===== src/rtl/pipe_queue_pkg.sv =====
`default_nettype none
// ============================================================================
// Module   : pipe_queue_pkg
// Purpose  : Shared pipeline constants: stage bundle width, bubble value and
//            bundle field layout used by every stage register and queue.
// Revision : 1.0 - initial release
// ============================================================================
package pipe_queue_pkg;

  localparam int DATA_W = 41;

  // Bundle layout: {valid, opcode[7:0], pc[31:0]}
  localparam int VALID_BIT = 40;
  localparam int OPC_LSB   = 32;
  localparam int OPC_W     = 8;
  localparam int PC_LSB    = 0;
  localparam int PC_W      = 32;

  localparam logic [DATA_W-1:0] BUBBLE = '0;

  typedef struct packed {
    logic              valid;
    logic [OPC_W-1:0]  opcode;
    logic [PC_W-1:0]   pc;
  } stage_bundle_t;

  function automatic logic bundle_valid(input logic [DATA_W-1:0] b);
    return b[VALID_BIT];
  endfunction

  function automatic logic [OPC_W-1:0] bundle_opcode(input logic [DATA_W-1:0] b);
    return b[OPC_LSB +: OPC_W];
  endfunction

  function automatic logic [PC_W-1:0] bundle_pc(input logic [DATA_W-1:0] b);
    return b[PC_LSB +: PC_W];
  endfunction

  function automatic logic [DATA_W-1:0] make_bundle(input logic [OPC_W-1:0] opc,
                                                    input logic [PC_W-1:0]  pc);
    stage_bundle_t s;
    s.valid  = 1'b1;
    s.opcode = opc;
    s.pc     = pc;
    return s;
  endfunction

endpackage : pipe_queue_pkg
`default_nettype wire


===== src/rtl/pipe_queue_ptr.sv =====
`default_nettype none
// ============================================================================
// Module   : pipe_queue_ptr
// Purpose  : Modulo-DEPTH pointer with increment and synchronous clear.
// Revision : 1.0 - initial release
// ============================================================================
module pipe_queue_ptr #(
  parameter int DEPTH = 4,
  parameter int PTR_W = $clog2(DEPTH)
) (
  input  logic             clk,
  input  logic             rst,
  input  logic             clr_i,
  input  logic             inc_i,
  output logic [PTR_W-1:0] ptr_o
);

  logic [PTR_W-1:0] ptr_q;
  logic [PTR_W-1:0] ptr_d;

  // DEPTH is a power of two, so natural overflow of PTR_W bits is the wrap.
  always_comb begin
    ptr_d = ptr_q;
    if (clr_i) begin
      ptr_d = '0;
    end else if (inc_i) begin
      ptr_d = ptr_q + PTR_W'(1);
    end
  end

  always_ff @(posedge clk or posedge rst) begin
    if (rst) begin
      ptr_q <= '0;
    end else begin
      ptr_q <= ptr_d;
    end
  end

  assign ptr_o = ptr_q;

endmodule : pipe_queue_ptr
`default_nettype wire


===== src/rtl/pipe_queue.sv =====
`default_nettype none
// ============================================================================
// Module   : pipe_queue
// Purpose  : Multi-entry elastic queue between two pipeline stages with
//            first-word fall-through head, status flags and flush.
// Revision : 1.0 - initial release
// ============================================================================
module pipe_queue
  import pipe_queue_pkg::*;
#(
  parameter  int DATA_W = pipe_queue_pkg::DATA_W,
  parameter  int DEPTH  = 4,
  localparam int PTR_W  = $clog2(DEPTH)
) (
  input  logic              clk,
  input  logic              rst,
  input  logic              flush,
  input  logic              wr_en,
  input  logic [DATA_W-1:0] wr_data,
  input  logic              rd_en,
  output logic [DATA_W-1:0] rd_data,
  output logic              rd_valid,
  output logic              full,
  output logic              empty,
  output logic [PTR_W:0]    count,
  output logic              wr_drop
);

  logic [DATA_W-1:0] mem_q [DEPTH];

  logic [PTR_W:0]    count_q;
  logic [PTR_W:0]    count_d;
  logic              wr_drop_q;
  logic              wr_drop_d;

  logic [PTR_W-1:0]  wr_ptr;
  logic [PTR_W-1:0]  rd_ptr;

  logic              push_ok;
  logic              pop_ok;
  logic              wr_inc;
  logic              rd_inc;

  // Flags come from the registered count so full and empty are unambiguous
  // even when the two pointers are equal.
  assign empty    = (count_q == '0);
  assign full     = (count_q == (PTR_W+1)'(DEPTH));
  assign rd_valid = ~empty;
  assign count    = count_q;
  assign wr_drop  = wr_drop_q;

  assign pop_ok  = rd_en & ~empty;
  assign push_ok = wr_en & (~full | pop_ok);

  assign wr_inc = push_ok & ~flush;
  assign rd_inc = pop_ok  & ~flush;

  pipe_queue_ptr #(
    .DEPTH (DEPTH),
    .PTR_W (PTR_W)
  ) u_wr_ptr (
    .clk   (clk),
    .rst   (rst),
    .clr_i (flush),
    .inc_i (wr_inc),
    .ptr_o (wr_ptr)
  );

  pipe_queue_ptr #(
    .DEPTH (DEPTH),
    .PTR_W (PTR_W)
  ) u_rd_ptr (
    .clk   (clk),
    .rst   (rst),
    .clr_i (flush),
    .inc_i (rd_inc),
    .ptr_o (rd_ptr)
  );

  always_comb begin
    count_d   = count_q;
    wr_drop_d = 1'b0;
    if (flush) begin
      count_d = '0;
    end else begin
      if (wr_inc && !rd_inc) begin
        count_d = count_q + (PTR_W+1)'(1);
      end else if (rd_inc && !wr_inc) begin
        count_d = count_q - (PTR_W+1)'(1);
      end
      wr_drop_d = wr_en & ~push_ok;
    end
  end

  always_ff @(posedge clk or posedge rst) begin
    if (rst) begin
      count_q   <= '0;
      wr_drop_q <= 1'b0;
    end else begin
      count_q   <= count_d;
      wr_drop_q <= wr_drop_d;
    end
  end

  // Storage needs no reset: entries are only observable through count.
  always_ff @(posedge clk) begin
    if (wr_inc) begin
      mem_q[wr_ptr] <= wr_data;
    end
  end

  assign rd_data = empty ? BUBBLE : mem_q[rd_ptr];

endmodule : pipe_queue
`default_nettype wire


===== config.mk =====
export PLATFORM = ihp-sg13g2
export DESIGN_NAME = pipe_queue
export DESIGN_NICKNAME = d
export VERILOG_FILES = /design/src/rtl/pipe_queue_pkg.sv /design/src/rtl/pipe_queue_ptr.sv /design/src/rtl/pipe_queue.sv
export SDC_FILE = /design/constraint.sdc
export NUM_CORES = 1
export LEC_CHECK = 0
export BUFFER_PORTS_ARGS = -buffer_cell sg13g2_buf_4
export CAP_MARGIN = 20
export CELL_PAD_IN_SITES_DETAIL_PLACEMENT = 1
export CELL_PAD_IN_SITES_GLOBAL_PLACEMENT = 2
export CORE_MARGIN = 22
export CORE_UTILIZATION = 45
export CTS_CLUSTER_SIZE = 7
export DETAILED_ROUTE_END_ITERATION = 16
export PLACE_DENSITY = 0.88
export SLEW_MARGIN = 30
export SYNTH_ARGS = -nofsm -noshare
export SYNTH_HDL_FRONTEND = slang
export SYNTH_SLANG_ARGS = --single-unit

===== constraint.sdc =====
create_clock -name clk -period 1.3 [get_ports clk]
set_input_delay 0.13 -clock clk [delete_from_list [all_inputs] [get_ports clk]]
set_output_delay 0.13 -clock clk [all_outputs]
set_load 0.005 [all_outputs]

==> results of run 1 <==
==> per-layer routing <==
layer	global-route usage, %	up-vias
Metal4	0.04327	0
Metal5	0	-
Metal2	19.15	2224
Metal1	-	2617
Metal3	11.18	25
==> repair_timing <==
item	CTS	global route
setup buffers	4	0
pin swaps	6	3
hold endpoints to repair	165	0
endpoints found under the setup margin	42	102
hold buffers	43	0
resized for setup	27	15
==> power groups by stage <==
stage / Combinational [mW] / Sequential (mW) / Clock [mW]
floorplan: 1.42 / 9.36 / 0
global placement: 1.83 / 9.50 / 0
detailed placement: 1.89 / 9.58 / 0
finish: 2.07 / 9.51 / 5.43
CTS: 2.06 / 9.53 / 5.50
global route: 2.25 / 9.62 / 5.76
==> per-stage QoR <==
stage	setup TNS [ns]	total power [mW]	setup slack (ns)	area [um2]
after CTS	-1.575	17.09	-0.06313	19600
after floorplan	0	10.78	0.2615	16020
after detailed placement	0	11.47	0.02707	17030
final	-0.3301	17.01	-0.03524	19730
after global placement	0	11.33	0.1112	17030
after global routing	-3.311	17.63	-0.1230	19730
==> layout by cell type, fill, tap and decap left out, drive strengths merged <==
| cell type | count |
|---|---|
| or3 | 1 |
| nand3b | 3 |
| nand2b | 7 |
| dlygate4sd3 | 43 |
| o21ai | 2 |
| tiehi | 164 |
| xor2 | 3 |
| inv | 15 |
| xnor2 | 1 |
| and2 | 42 |
| or2 | 1 |
| nand3 | 4 |
| dfrbpq | 172 |
| nor2 | 7 |
| mux2 | 164 |
| buf | 201 |
| nor2b | 3 |
| nand2 | 3 |
| mux4 | 41 |
| nor3 | 1 |
| a21oi | 7 |
| nor4 | 3 |
==> registers in the layout (all words and copies together), names as in the netlist <==
register,cells
mem_q,164
u_rd_ptr.ptr_o,2
wr_drop,1
u_wr_ptr.ptr_o,2
count,3
==> worst max-delay path, delay by kind of cell (launching register included) <==
| family | cells | cell delay (ns) |
|---|---|---|
| buffers and inverters | 4 | 0.34 |
| flip-flops | 1 | 0.20 |
| AND/OR/NAND/NOR | 1 | 0.10 |
| multiplexers | 1 | 0.20 |
==> logic make-up after synthesis <==
kind of cell | after synthesis
AND/OR/NAND/NOR | 75
other | 1
AO/OA/AOI/OAI | 9
XOR/XNOR | 4
flip-flops | 172
buffers and inverters | 44
multiplexers | 205
==> area by class of cell <==
class | instances | area [um2] | area share, %
inverter | 3 | 18.14 | 0.09195
clock inverter | 12 | 65.32 | 0.3310
sequential | 172 | 8432 | 42.73
clock buffer | 49 | 1504 | 7.623
timing repair buffer | 195 | 3115 | 15.79
tie | 164 | 1190 | 6.032
multi-input combinational | 293 | 5407 | 27.40
==> how the worst min path moves through the flow <==
stage,from,slack [ns],cells past startpoint,end
2_1_floorplan,flush,0.24,2,count[0]$_DFFE_PP0P_
3_3_place_gp,mem_q[0][19]$_DFFE_PP_,0.31,1,mem_q[0][19]$_DFFE_PP_
3_5_place_dp,mem_q[0][2]$_DFFE_PP_,0.31,1,mem_q[0][2]$_DFFE_PP_
4_1_cts,rd_en,0.004,4,u_rd_ptr.ptr_o[1]$_DFFE_PP0P_
5_1_grt,rd_en,0.02,4,u_rd_ptr.ptr_o[1]$_DFFE_PP0P_
6_report,rd_en,0.04,4,u_rd_ptr.ptr_o[1]$_DFFE_PP0P_
==> metrics list, run 1 <==
- Status: finished with violations
- The final reports fail on max-fanout violations, negative setup slack.
- For the worst setup path, the data arrival time is around 1.2 ns.
- Top Ports: between 90 and 100
- Dividing the detail-routed via count by the number of cells gives around 5.5.
- The number of max-slew violations in the final report is 0.
* Combinational cell fraction of total power: about an eighth
* Tap cell count: 0
* Worst-margin pin slew: between 0.2 and 0.3 ns
* # clock sinks: ~170
- For this run, the post-layout net count is around 920.
- By area, the combinational part of the netlist is dominated by multiplexers.
- Detailed routing inserted a total of between 4000 and 5000 vias.
- Area fraction in and, or, nand and nor cells after synthesis: 4.732%
* Share of the synthesized area in the top cell type: 56.79%
- After synthesis, the cell types taking the most area are sg13g2_dfrbpq_1 57%, sg13g2_mux2_1 20%, sg13g2_mux4_1 11%, sg13g2_buf_16 4.0%, sg13g2_and2_1 2.6%.
* Count of filler cells inserted in the layout: about 1700
- Top cell type by total area after synthesis: sg13g2_dfrbpq_1
- First-pass GRT wire length: between 40 and 50 mm
- Clock-pin slew was measured on the worst setup and hold paths at 0.03 ns.
* Post-detailed-route wirelength per cell: a little over 30 um
- Most numerous cell in the Yosys netlist: sg13g2_dfrbpq_1
* Die height: 225.6 um
- From synthesis to final layout, the design area changed by 32.98%.
- Data required time at the worst endpoint: between 1 and 1.5 ns
* Overall die area: around 0.051 mm2
* Post-synthesis cell area: 0.01484 mm2
- The cell count after synthesis came out at 510.
- Vias in the first global route: about 5700
- Global routing used roughly 7.4% of the available tracks.
* Cell-internal power: roughly 14 mW
- Maxcap violations: 0
* Standby leakage power: slightly below 900 nW
* Number of DRC violations after detailed routing: 0
- Max-fanout violation count: 1
- Worst Skew: between 0.007 and 0.008 ns
* Initial DRC count: 156
- Proportion of layout cells with a drive suffix above 1: between 20% and 30%
- Summing the areas of all compound-gate instances in the mapped netlist gives 0.5869% of the synthesized area.
- Once placement completed, the tool counted placed cells totaling 780.
* Pwr per Cell Area: 862.0 mW/mm2
* Top achievable clock speed: roughly 750 MHz
- Number of distinct library cells after synthesis: 31
* Remaining antenna violation count after routing: 0
- The worst setup path is captured at an output pin.
- 0 antenna diodes ended up in the layout.
- For this run, the number of Yosys warnings is 1.
* Crit path capture: rd_data[4]
* Clock period minus final worst setup slack: about 1.3 ns
- Setup repair after global routing missed its margin: yes
- Inserted Clock Buffers: 49
- Largest net degree at the start of global routing: 17
- Of the post-synthesis cell area, the part taken by muxes is 30.61%.
- Cell with the biggest individual delay on the critical path: sg13g2_dfrbpq_2
- Cell chain of the critical path: buf_8, buf_16, buf_16, mux4_1, and2_1, buf_4
* Critical path launch point type: register
- By count the netlist is led by 172 x sg13g2_dfrbpq_1, 162 x sg13g2_mux2_1, 42 x sg13g2_and2_1.
- The initial antenna violation count was 0.
- Final core utilization: 61.21%
- Maximum root-to-sink buffer count: 3
- For this design the total switching power over the nets is 2.867 mW.
* CORE AREA: roughly 0.032 mm2
* Detailed-routed wire length on Metal3: between 10 and 15 mm
- Sum of net half-perimeters after detailed placement: a little over 20 mm
* Root Driver: sg13g2_buf_8
- In this run the worst path has a maximum fanout of 7.
- The floorplan step set the die width to 225.6 um.
* Initial Util: between 40 and 50%
- The clock network accounts for between 30% and 40% of the total power.
- The first detailed-routing pass took 4 iterations.
- A synthesized cell averages ~29 um2.
- Worst-case reg-to-reg path depth: 6
* GP Congestion: about 0.52
- In this run the tightest slew margin relative to its limit is around 90%.
* Xor and xnor fraction of the mapped netlist area: less than 1%
- Wire segments on Metal4 add up to approximately 150 um in the final route.
* Share of power burned in registers: a little under three fifths
* Number of failing hold endpoints at the final stage: 0
* Number of flip-flops and latches in the synthesized netlist: roughly 170
- The count of cells in the finished layout, fillers not included, comes to 888.
- Sequential elements use about 57% of the synthesized area.
- WL Metal2: between 15 and 20 mm
* Total wirelength of the detailed-routed design: roughly 27 mm
- The most critical setup path has its startpoint at u_rd_ptr.ptr_o[0]$_DFFE_PP0P_.
* Uppermost routed layer: Metal4
- In the finished design, the share of the clock period the worst path needs comes to 102.7%.
- Reg2reg end: mem_q[0][23]$_DFFE_PP_
* Hold/Removal Path Class: in2reg
- Setup violations remaining at the end of the flow were counted as 19.
* Stage delay of the slowest cell on the critical path: 0.20 ns
- Register-to-register path setup slack: about 0.090 ns
* Switching share of total power: ~17%
- Worst ir drop on vdd: 7554 uV
* Total global routing overflow: 0
- Count of buffers inserted at the top-level ports: 93
- CTS tree: done
* CTS H-tree lvls: 5
- CP dominant cell by count: sg13g2_buf_16
- Start-to-end type of the worst setup path: reg2out
- Clock latency on the worst-skew pair, taken at its later pin, is about 0.38 ns.
- On the final layout, the worst hold slack is between 0.03 and 0.04 ns.
- In the post-route analysis, the smallest setup slack over all paths is -0.03524 ns.
- Ys flop type: sg13g2_dfrbpq_1
- FP Rows: 47
- Launching point of the worst reg2reg path: count[2]$_DFFE_PP0P_
No activity file was read; power rests on OpenSTA's default activity.
==> run 2: changes to the inputs <==
Settings changed: ABC_CLOCK_PERIOD_IN_PS set to 1300, MAX_ROUTING_LAYER set to Metal4.
==> metrics list, run 2 (synthesis results as in run 1) <==
- The placed wire-length estimate after detailed placement came to 20.12 mm (unchanged).
- The vertical die dimension is 225.6 um (unchanged).
- The overall power of the completed layout was 17.01 mW (about the same).
* Total of endpoints with negative setup slack in the final report: 18 (-1)
- The worst IR drop on VDD came to 7550 uV (about the same).
- Max-slew violation total from the final report: 0 (unchanged)
- Clock-pin slew on the worst setup and hold paths: 0.03 ns (about the same)
- The proportion of layout cells with a drive suffix above 1 is 22.97% (unchanged).
- Vias in the first global route: 5756 (+0.23%)
* Hold/Removal Path Class: in2reg
- Rel. slew slack: 89.85% (+0.12 points)
- The final reports fail on max-fanout violations, negative setup slack.
- The required arrival time at the worst endpoint was 1.17 ns (about the same).
- The number of buffers between clock root and the deepest sink was 3 (unchanged).
- The final standard cell area without fillers is 0.01973 mm2 (unchanged).
* Remaining antenna violation count after routing: 0 (unchanged)
- The layout overhead on the synthesized area came to 32.98% (unchanged).
- # clock sinks: 172 (unchanged)
- Antenna diode count: 0 (unchanged)
- Initial DRC count: 160 (+2.6%)
* Worst Skew: 0.007792 ns (+0.0003150 ns)
- Status: finished with violations
- Kind of end point of the critical path: output pin
* Total global routing overflow: 0 (unchanged)
- The wire length of the first global-routing pass was 42.82 mm (+0.49%).
* Inserted Clock Buffers: 49 (unchanged)
- The post-layout worst setup margin came to -0.03754 ns (-0.002302 ns).
- The worst-case hold slack came to 0.03595 ns (-0.001638 ns).
- Standby leakage power: 891.3 nW (unchanged)
- Initial antenna violation count: 0 (unchanged)
- More flip-flops sit in one register than any other, and that register is mem_q.
- Top Ports: 94 (unchanged)
* Die X-Extent: 225.6 um (unchanged)
- The initial standard-cell utilization of the core is 46.03% (unchanged).
* Number of failing hold endpoints at the final stage: 0 (unchanged)
* Number of DRC violations after detailed routing: 0 (unchanged)
- The total number of vias was 4887 (+0.43%).
* Root Driver: sg13g2_buf_8
- The power density normalized to cell area was 862.2 mW/mm2 (about the same).
* Clock Latency Late Sink: 0.38 ns (about the same)
- Max-fanout violation count: 1 (unchanged)
- Share of the clock period used by the worst path after layout: 102.9% (+0.18 points)
- The critical path arrival was 1.21 ns (about the same).
- Most common cell after layout, fill and taps aside: sg13g2_dfrbpq_1
* Worst-margin pin slew: 0.2544 ns (-0.002999 ns)
- The final critical path time including I/O delays and setup came to 1.338 ns (+0.002302 ns).
* FP Rows: 47 (unchanged)
- GP Congestion: 0.6426 (+24%)
- TritonCTS built the clock tree.
* Total placed instance area: 0.01703 mm2 (unchanged)
- The total iterations of the first detailed-routing run came to 4 (unchanged).
- The placeable core region is 0.03223 mm2 (unchanged).
- The pre-CTS setup slack was 0.02707 ns (unchanged).
- Maxcap violations: 0 (unchanged)
- Detailed-route vias per instance: 5.503 (+0.43%)
- Setup repair after global routing could not meet its margin everywhere.
- The CTS H-tree depth was 5 (unchanged).
- The full die area was 0.05089 mm2 (unchanged).
- Leaving out fill and tap cells, the most frequent cells in the layout are 169 x sg13g2_dfrbpq_1, 164 x sg13g2_tiehi, 162 x sg13g2_mux2_1, 106 x sg13g2_buf_4, 46 x sg13g2_buf_8.
- The number of port buffers is 93 (unchanged).
- Total track usage: 10.23% (+2.9 points)
- The detail-routed net length per standard cell is 30.85 um (about the same).
* Total wirelength of the detailed-routed design: 27.40 mm (about the same)
- The worst setup path is launched from a register.
- Tap cell count: 0 (unchanged)
- Largest net degree at the start of global routing: 17 (unchanged)
- The final net count came to 924 (unchanged).
- Crit Path Max Fanout: 7 (unchanged)
* Top achievable clock speed: 747.6 MHz (-0.17%)
- Number of flip-flops in the largest register: 164 (unchanged)
* Start-to-end type of the worst setup path: reg2out
==> run 2: power by group <==
group	total, mW	internal [mW]	switching, mW
clock network	5.44	3.68	1.76
logic	2.07	1.45	0.619
registers	9.51	9.02	0.496
==> run 2: repair_timing <==
action                                  4_1_cts  5_1_grt
endpoints found under the setup margin       42       98
gates cloned                                  0        0
resized for setup                            27       15
hold endpoints to repair                    165        0
hold buffers                                 43        0
setup buffers                                 4        0
pin swaps                                     6        3
==> run 2: critical path, stage by stage, from the launching register on <==
cell and delay, ns:
sg13g2_dfrbpq_2 0.20, sg13g2_buf_8 0.09, sg13g2_buf_16 0.08, sg13g2_buf_16 0.08, sg13g2_mux4_1 0.20, sg13g2_and2_1 0.10
sg13g2_buf_4 0.09
==> run 2: path summary, 6_finish.rpt <==
kind                                                    start                             to  slack [ns]  cells past startpoint
min in group asynchronous                                 rst  u_rd_ptr.ptr_o[1]$_DFFE_PP0P_        0.16                      2
worst max register to register           count[1]$_DFFE_PP0P_         mem_q[0][23]$_DFFE_PP_        0.09                      6
worst max-delay path            u_rd_ptr.ptr_o[0]$_DFFE_PP0P_                     rd_data[4]       -0.04                      6
worst min register to register          mem_q[2][3]$_DFFE_PP_          mem_q[2][3]$_DFFE_PP_        0.31                      1
worst min-delay path                                    rd_en  u_rd_ptr.ptr_o[0]$_DFFE_PP0P_        0.04                      4
max in group asynchronous                                 rst  u_wr_ptr.ptr_o[1]$_DFFE_PP0P_        1.11                      2
==> run 2: final cells by class <==
class                      instances  area (um2)
clock buffer                      49        1504
clock inverter                    12       65.32
inverter                           3       18.14
tie                              164        1190
multi-input combinational        293        5407
fill                            1747       12500
sequential                       172        8432
timing repair buffer             195        3115
==> run 2: through the flow <==
stage | utilization, % | setup TNS, ns | std cells
3_5_place_dp | 52.83 | 0 | 780
6_report | 61.21 | -0.3276 | 888
3_3_place_gp | 52.83 | 0 | 780
4_1_cts | 60.81 | -1.575 | 888
5_1_grt | 61.21 | -3.142 | 888
2_1_floorplan | - | 0 | 673
==> run 2: layer usage <==
layer,wire (um),global-route usage [%],vias up
Metal4,134,0.04327,0
Metal5,0,-,-
Metal2,15820,19.21,2237
Metal1,-,-,2617
Metal3,11440,11.16,33
==> run 3: changes to the inputs <==
Settings changed: CORE_UTILIZATION 45 to 46, CTS_BUF_LIST set to sg13g2_buf_8, PLACE_DENSITY 0.88 to 0.89, SLEW_MARGIN 30 to 40.
==> metrics list, run 3 (synthesis results as in run 1) <==
- Setup repair after global routing could not meet its margin everywhere.
- The DRC violations left is 0 (unchanged).
- The total iterations of the first detailed-routing run came to 4 (unchanged).
* Nets@finish: 892 (-3.5%)
- The placeable core region is 0.03189 mm2 (-1.1%).
- Stage delay of the slowest cell on the critical path: 0.24 ns (+0.04 ns)
- Crit path buffers/inverters: 3 (-1)
- The slew at the pin closest to its max-slew limit came to 0.2290 ns (-0.02539 ns).
- Sum of net half-perimeters after detailed placement: 20.60 mm (+2.4%)
* Combinational cell fraction of total power: 12.4% (+0.3 points)
- The count of filler cells inserted in the layout is 1814 (+3.8%).
- The tightest slew margin relative to the limit was 90.87% (+1.0 points).
- Cell chain of the critical path: buf_8, buf_4, mux4_1, and2_1, buf_4
* Maximum root-to-sink buffer count: 3 (unchanged)
* Standby leakage power: 910.4 nW (+2.1%)
* Total wirelength of the detailed-routed design: 27.15 mm (-0.89%)
- The number of flip-flops under the largest register name was 164 (unchanged).
* Start-to-end type of the worst setup path: reg2out
- Post-detailed-route wirelength per cell: 31.72 um (+2.8%)
* Data required time at the worst endpoint: 1.17 ns (about the same)
- Clock period minus final worst setup slack: 1.250 ns (-0.08802 ns)
* Worst setup slack after layout: 0.05048 ns (+0.08802 ns)
- The max-cap violation count is 0 (unchanged).
- Largest net degree at the start of global routing: 17 (unchanged)
- Share of power burned in registers: 60.1% (+4.2 points)
- The number of max-slew violations in the final report came to 0 (unchanged).
* Die X-Extent: 223.6 um (-0.88%)
* Initial antenna violation count: 0 (unchanged)
* Initial DRC count: 139 (-13%)
- In the layout the commonest cells are 170 x sg13g2_dfrbpq_1, 164 x sg13g2_tiehi, 162 x sg13g2_mux2_1, 108 x sg13g2_buf_4, 65 x sg13g2_buf_8.
* Max-fanout violation count: 1 (unchanged)
- The power density normalized to cell area came to 852.3 mW/mm2 (-1.2%).
* Antenna diode count: 0 (unchanged)
* Count of buffers inserted at the top-level ports: 93 (unchanged)
- Failing checks: max-fanout violations
- CTS H-tree lvls: 5 (unchanged)
* GP Congestion: 0.6537 (+1.7%)
- FP Rows: 47 (unchanged)
- Area added between synthesis and finish: 25.30%
* Clock-pin slew on the worst setup and hold paths: 0.03 ns (about the same)
- The overall power of the completed layout was 15.85 mW (-6.9%).
- Arrival time of the worst setup path: 1.12 ns (-0.09 ns)
- The number of global-route vias before repair was 5664 (-1.6%).
- Final core utilization: 58.29% (-2.9 points)
* Kind of end point of the critical path: output pin
* Die height: 223.6 um (-0.88%)
- Detailed-route vias per instance: 5.558 (+1.0%)
- Sw Pwr: 2.697 mW (-6.1%)
- Most common cell after layout, fill and taps aside: sg13g2_dfrbpq_1
- Inserted Clock Buffers: 49 (unchanged)
* Remaining antenna violation count after routing: 0 (unchanged)
- The final global-route overflow total came to 0 (unchanged).
* Cell with the biggest individual delay on the critical path: sg13g2_mux4_1
- The proportion of layout cells with a drive suffix above 1 came to 23.13% (+0.16 points).
- The number of well taps was 0 (unchanged).
- The maximum clock frequency is 800.3 MHz (+7.0%).
- Initial Util: 46.52% (+0.49 points)
- The source-to-sink clock delay at the later pin of the worst-skew pair is 0.31 ns (-0.07 ns).
- Grouping stages by cell kind, the critical path spends the most delay in buffers and inverters.
- Top register by number of flip-flops: mem_q
* # clock sinks: 172 (unchanged)
- Root Driver: sg13g2_buf_8
- Critical path launch point type: register
* Overall die area: 0.05000 mm2 (-1.8%)
- Post-placement worst setup slack: 0.08996 ns (+0.06289 ns)
- Top Ports: 94 (unchanged)
- First-pass GRT wire length: 42.24 mm (-1.4%)
- Number of failing hold endpoints at the final stage: 0 (unchanged)
- The total number of vias came to 4758 (-2.6%).
- Cell-internal power: 13.15 mW (-7.0%)
- The final critical-path share of the clock period was 96.12% (-6.8 points).
- Crit Path Max Fanout: 6 (-1)
* Worst Skew: 0.007363 ns (-0.0004296 ns)
- In this design, the critical path's most frequently occurring cell is sg13g2_buf_4.
* Total track usage: 10.23% (about the same)
- The switching portion of total power came to 17.02% (+0.14 points).
* Fraction of power consumed by the clock network: 27.5% (-4.5 points)
- TritonCTS built the clock tree.
- Total of endpoints with negative setup slack in the final report: 0 (-18)
- Worst ir drop on vdd: 15270 uV (+100%)
* Status: finished with violations
- The path class of the tightest hold or removal check is in2reg.
run 3: changes by cell type in the layout (fill, tap and decap cells not counted), sizes merged:
cell | previous run | this run
dlygate4sd3 | 43 | 1
buf | 201 | 211
run 3: final cells by class:
type                    instances  area [um2]  share of cell area (%)
multi-input cells             293        5398                   29.03
clock inverters                12       65.32                  0.3513
flip-flops and latches        172        8430                   45.34
inverters                       3       18.14                 0.09759
clock buffers                  49        1156                   6.216
tie cells                     164        1190                   6.402
repair buffers                163        2335                   12.56
run 3: final timing paths:
check                                              startpoint                       endpoint  slack [ns]  depth (start not counted)
worst max-delay path            u_rd_ptr.ptr_o[0]$_DFFE_PP0P_                     rd_data[0]        0.05                          5
worst min-delay path                              wr_data[27]         mem_q[0][27]$_DFFE_PP_        0.03                          2
worst max register to register           count[2]$_DFFE_PP0P_         mem_q[2][10]$_DFFE_PP_        0.09                          6
worst min register to register         mem_q[3][15]$_DFFE_PP_         mem_q[3][15]$_DFFE_PP_        0.32                          1
max in group asynchronous                                 rst  u_wr_ptr.ptr_o[1]$_DFFE_PP0P_        1.05                          2
min in group asynchronous                                 rst           count[1]$_DFFE_PP0P_        0.22                          2
run 3: through the flow:
| stage | area, um2 | cells | hold slack [ns] | setup TNS (ns) |
|---|---|---|---|---|
| final | 18590 | 856 | 0.02857 | 0 |
| after global routing | 18590 | 856 | 0.0008474 | -0.1425 |
| after CTS | 18400 | 852 | 0.006674 | -0.01911 |
| after detailed placement | 17030 | 788 | 0.3102 | 0 |
| after global placement | 17030 | 788 | 0.3078 | 0 |
| after floorplan | 16020 | 673 | 0.2411 | 0 |
run 3: power groups by stage:
stage               clock network, mW  logic (mW)  registers (mW)
finish                           4.36        1.96            9.53
global route                     4.66        2.13            9.65
CTS                              4.43        1.93            9.55
detailed placement                  0        1.88            9.61
global placement                    0        1.82            9.52
floorplan                           0        1.42            9.36
run 3: timing repair:
action,in CTS,in global routing
endpoints found under the hold margin,0,1
hold buffers,0,1
setup buffers,3,3
resized for setup,24,20
pin swaps,2,2
endpoints found under the setup margin,41,44
run 3: per-layer routing:
| layer | up-vias | routed length [um] | share of wire (%) | track usage (%) |
|---|---|---|---|---|
| Metal5 | - | 0 | 0 | - |
| Metal4 | 0 | 133 | 0.49 | 0.03498 |
| Metal3 | 21 | 11130 | 41 | 11.13 |
| Metal2 | 2190 | 15890 | 59 | 19.25 |
| Metal1 | 2547 | - | - | - |
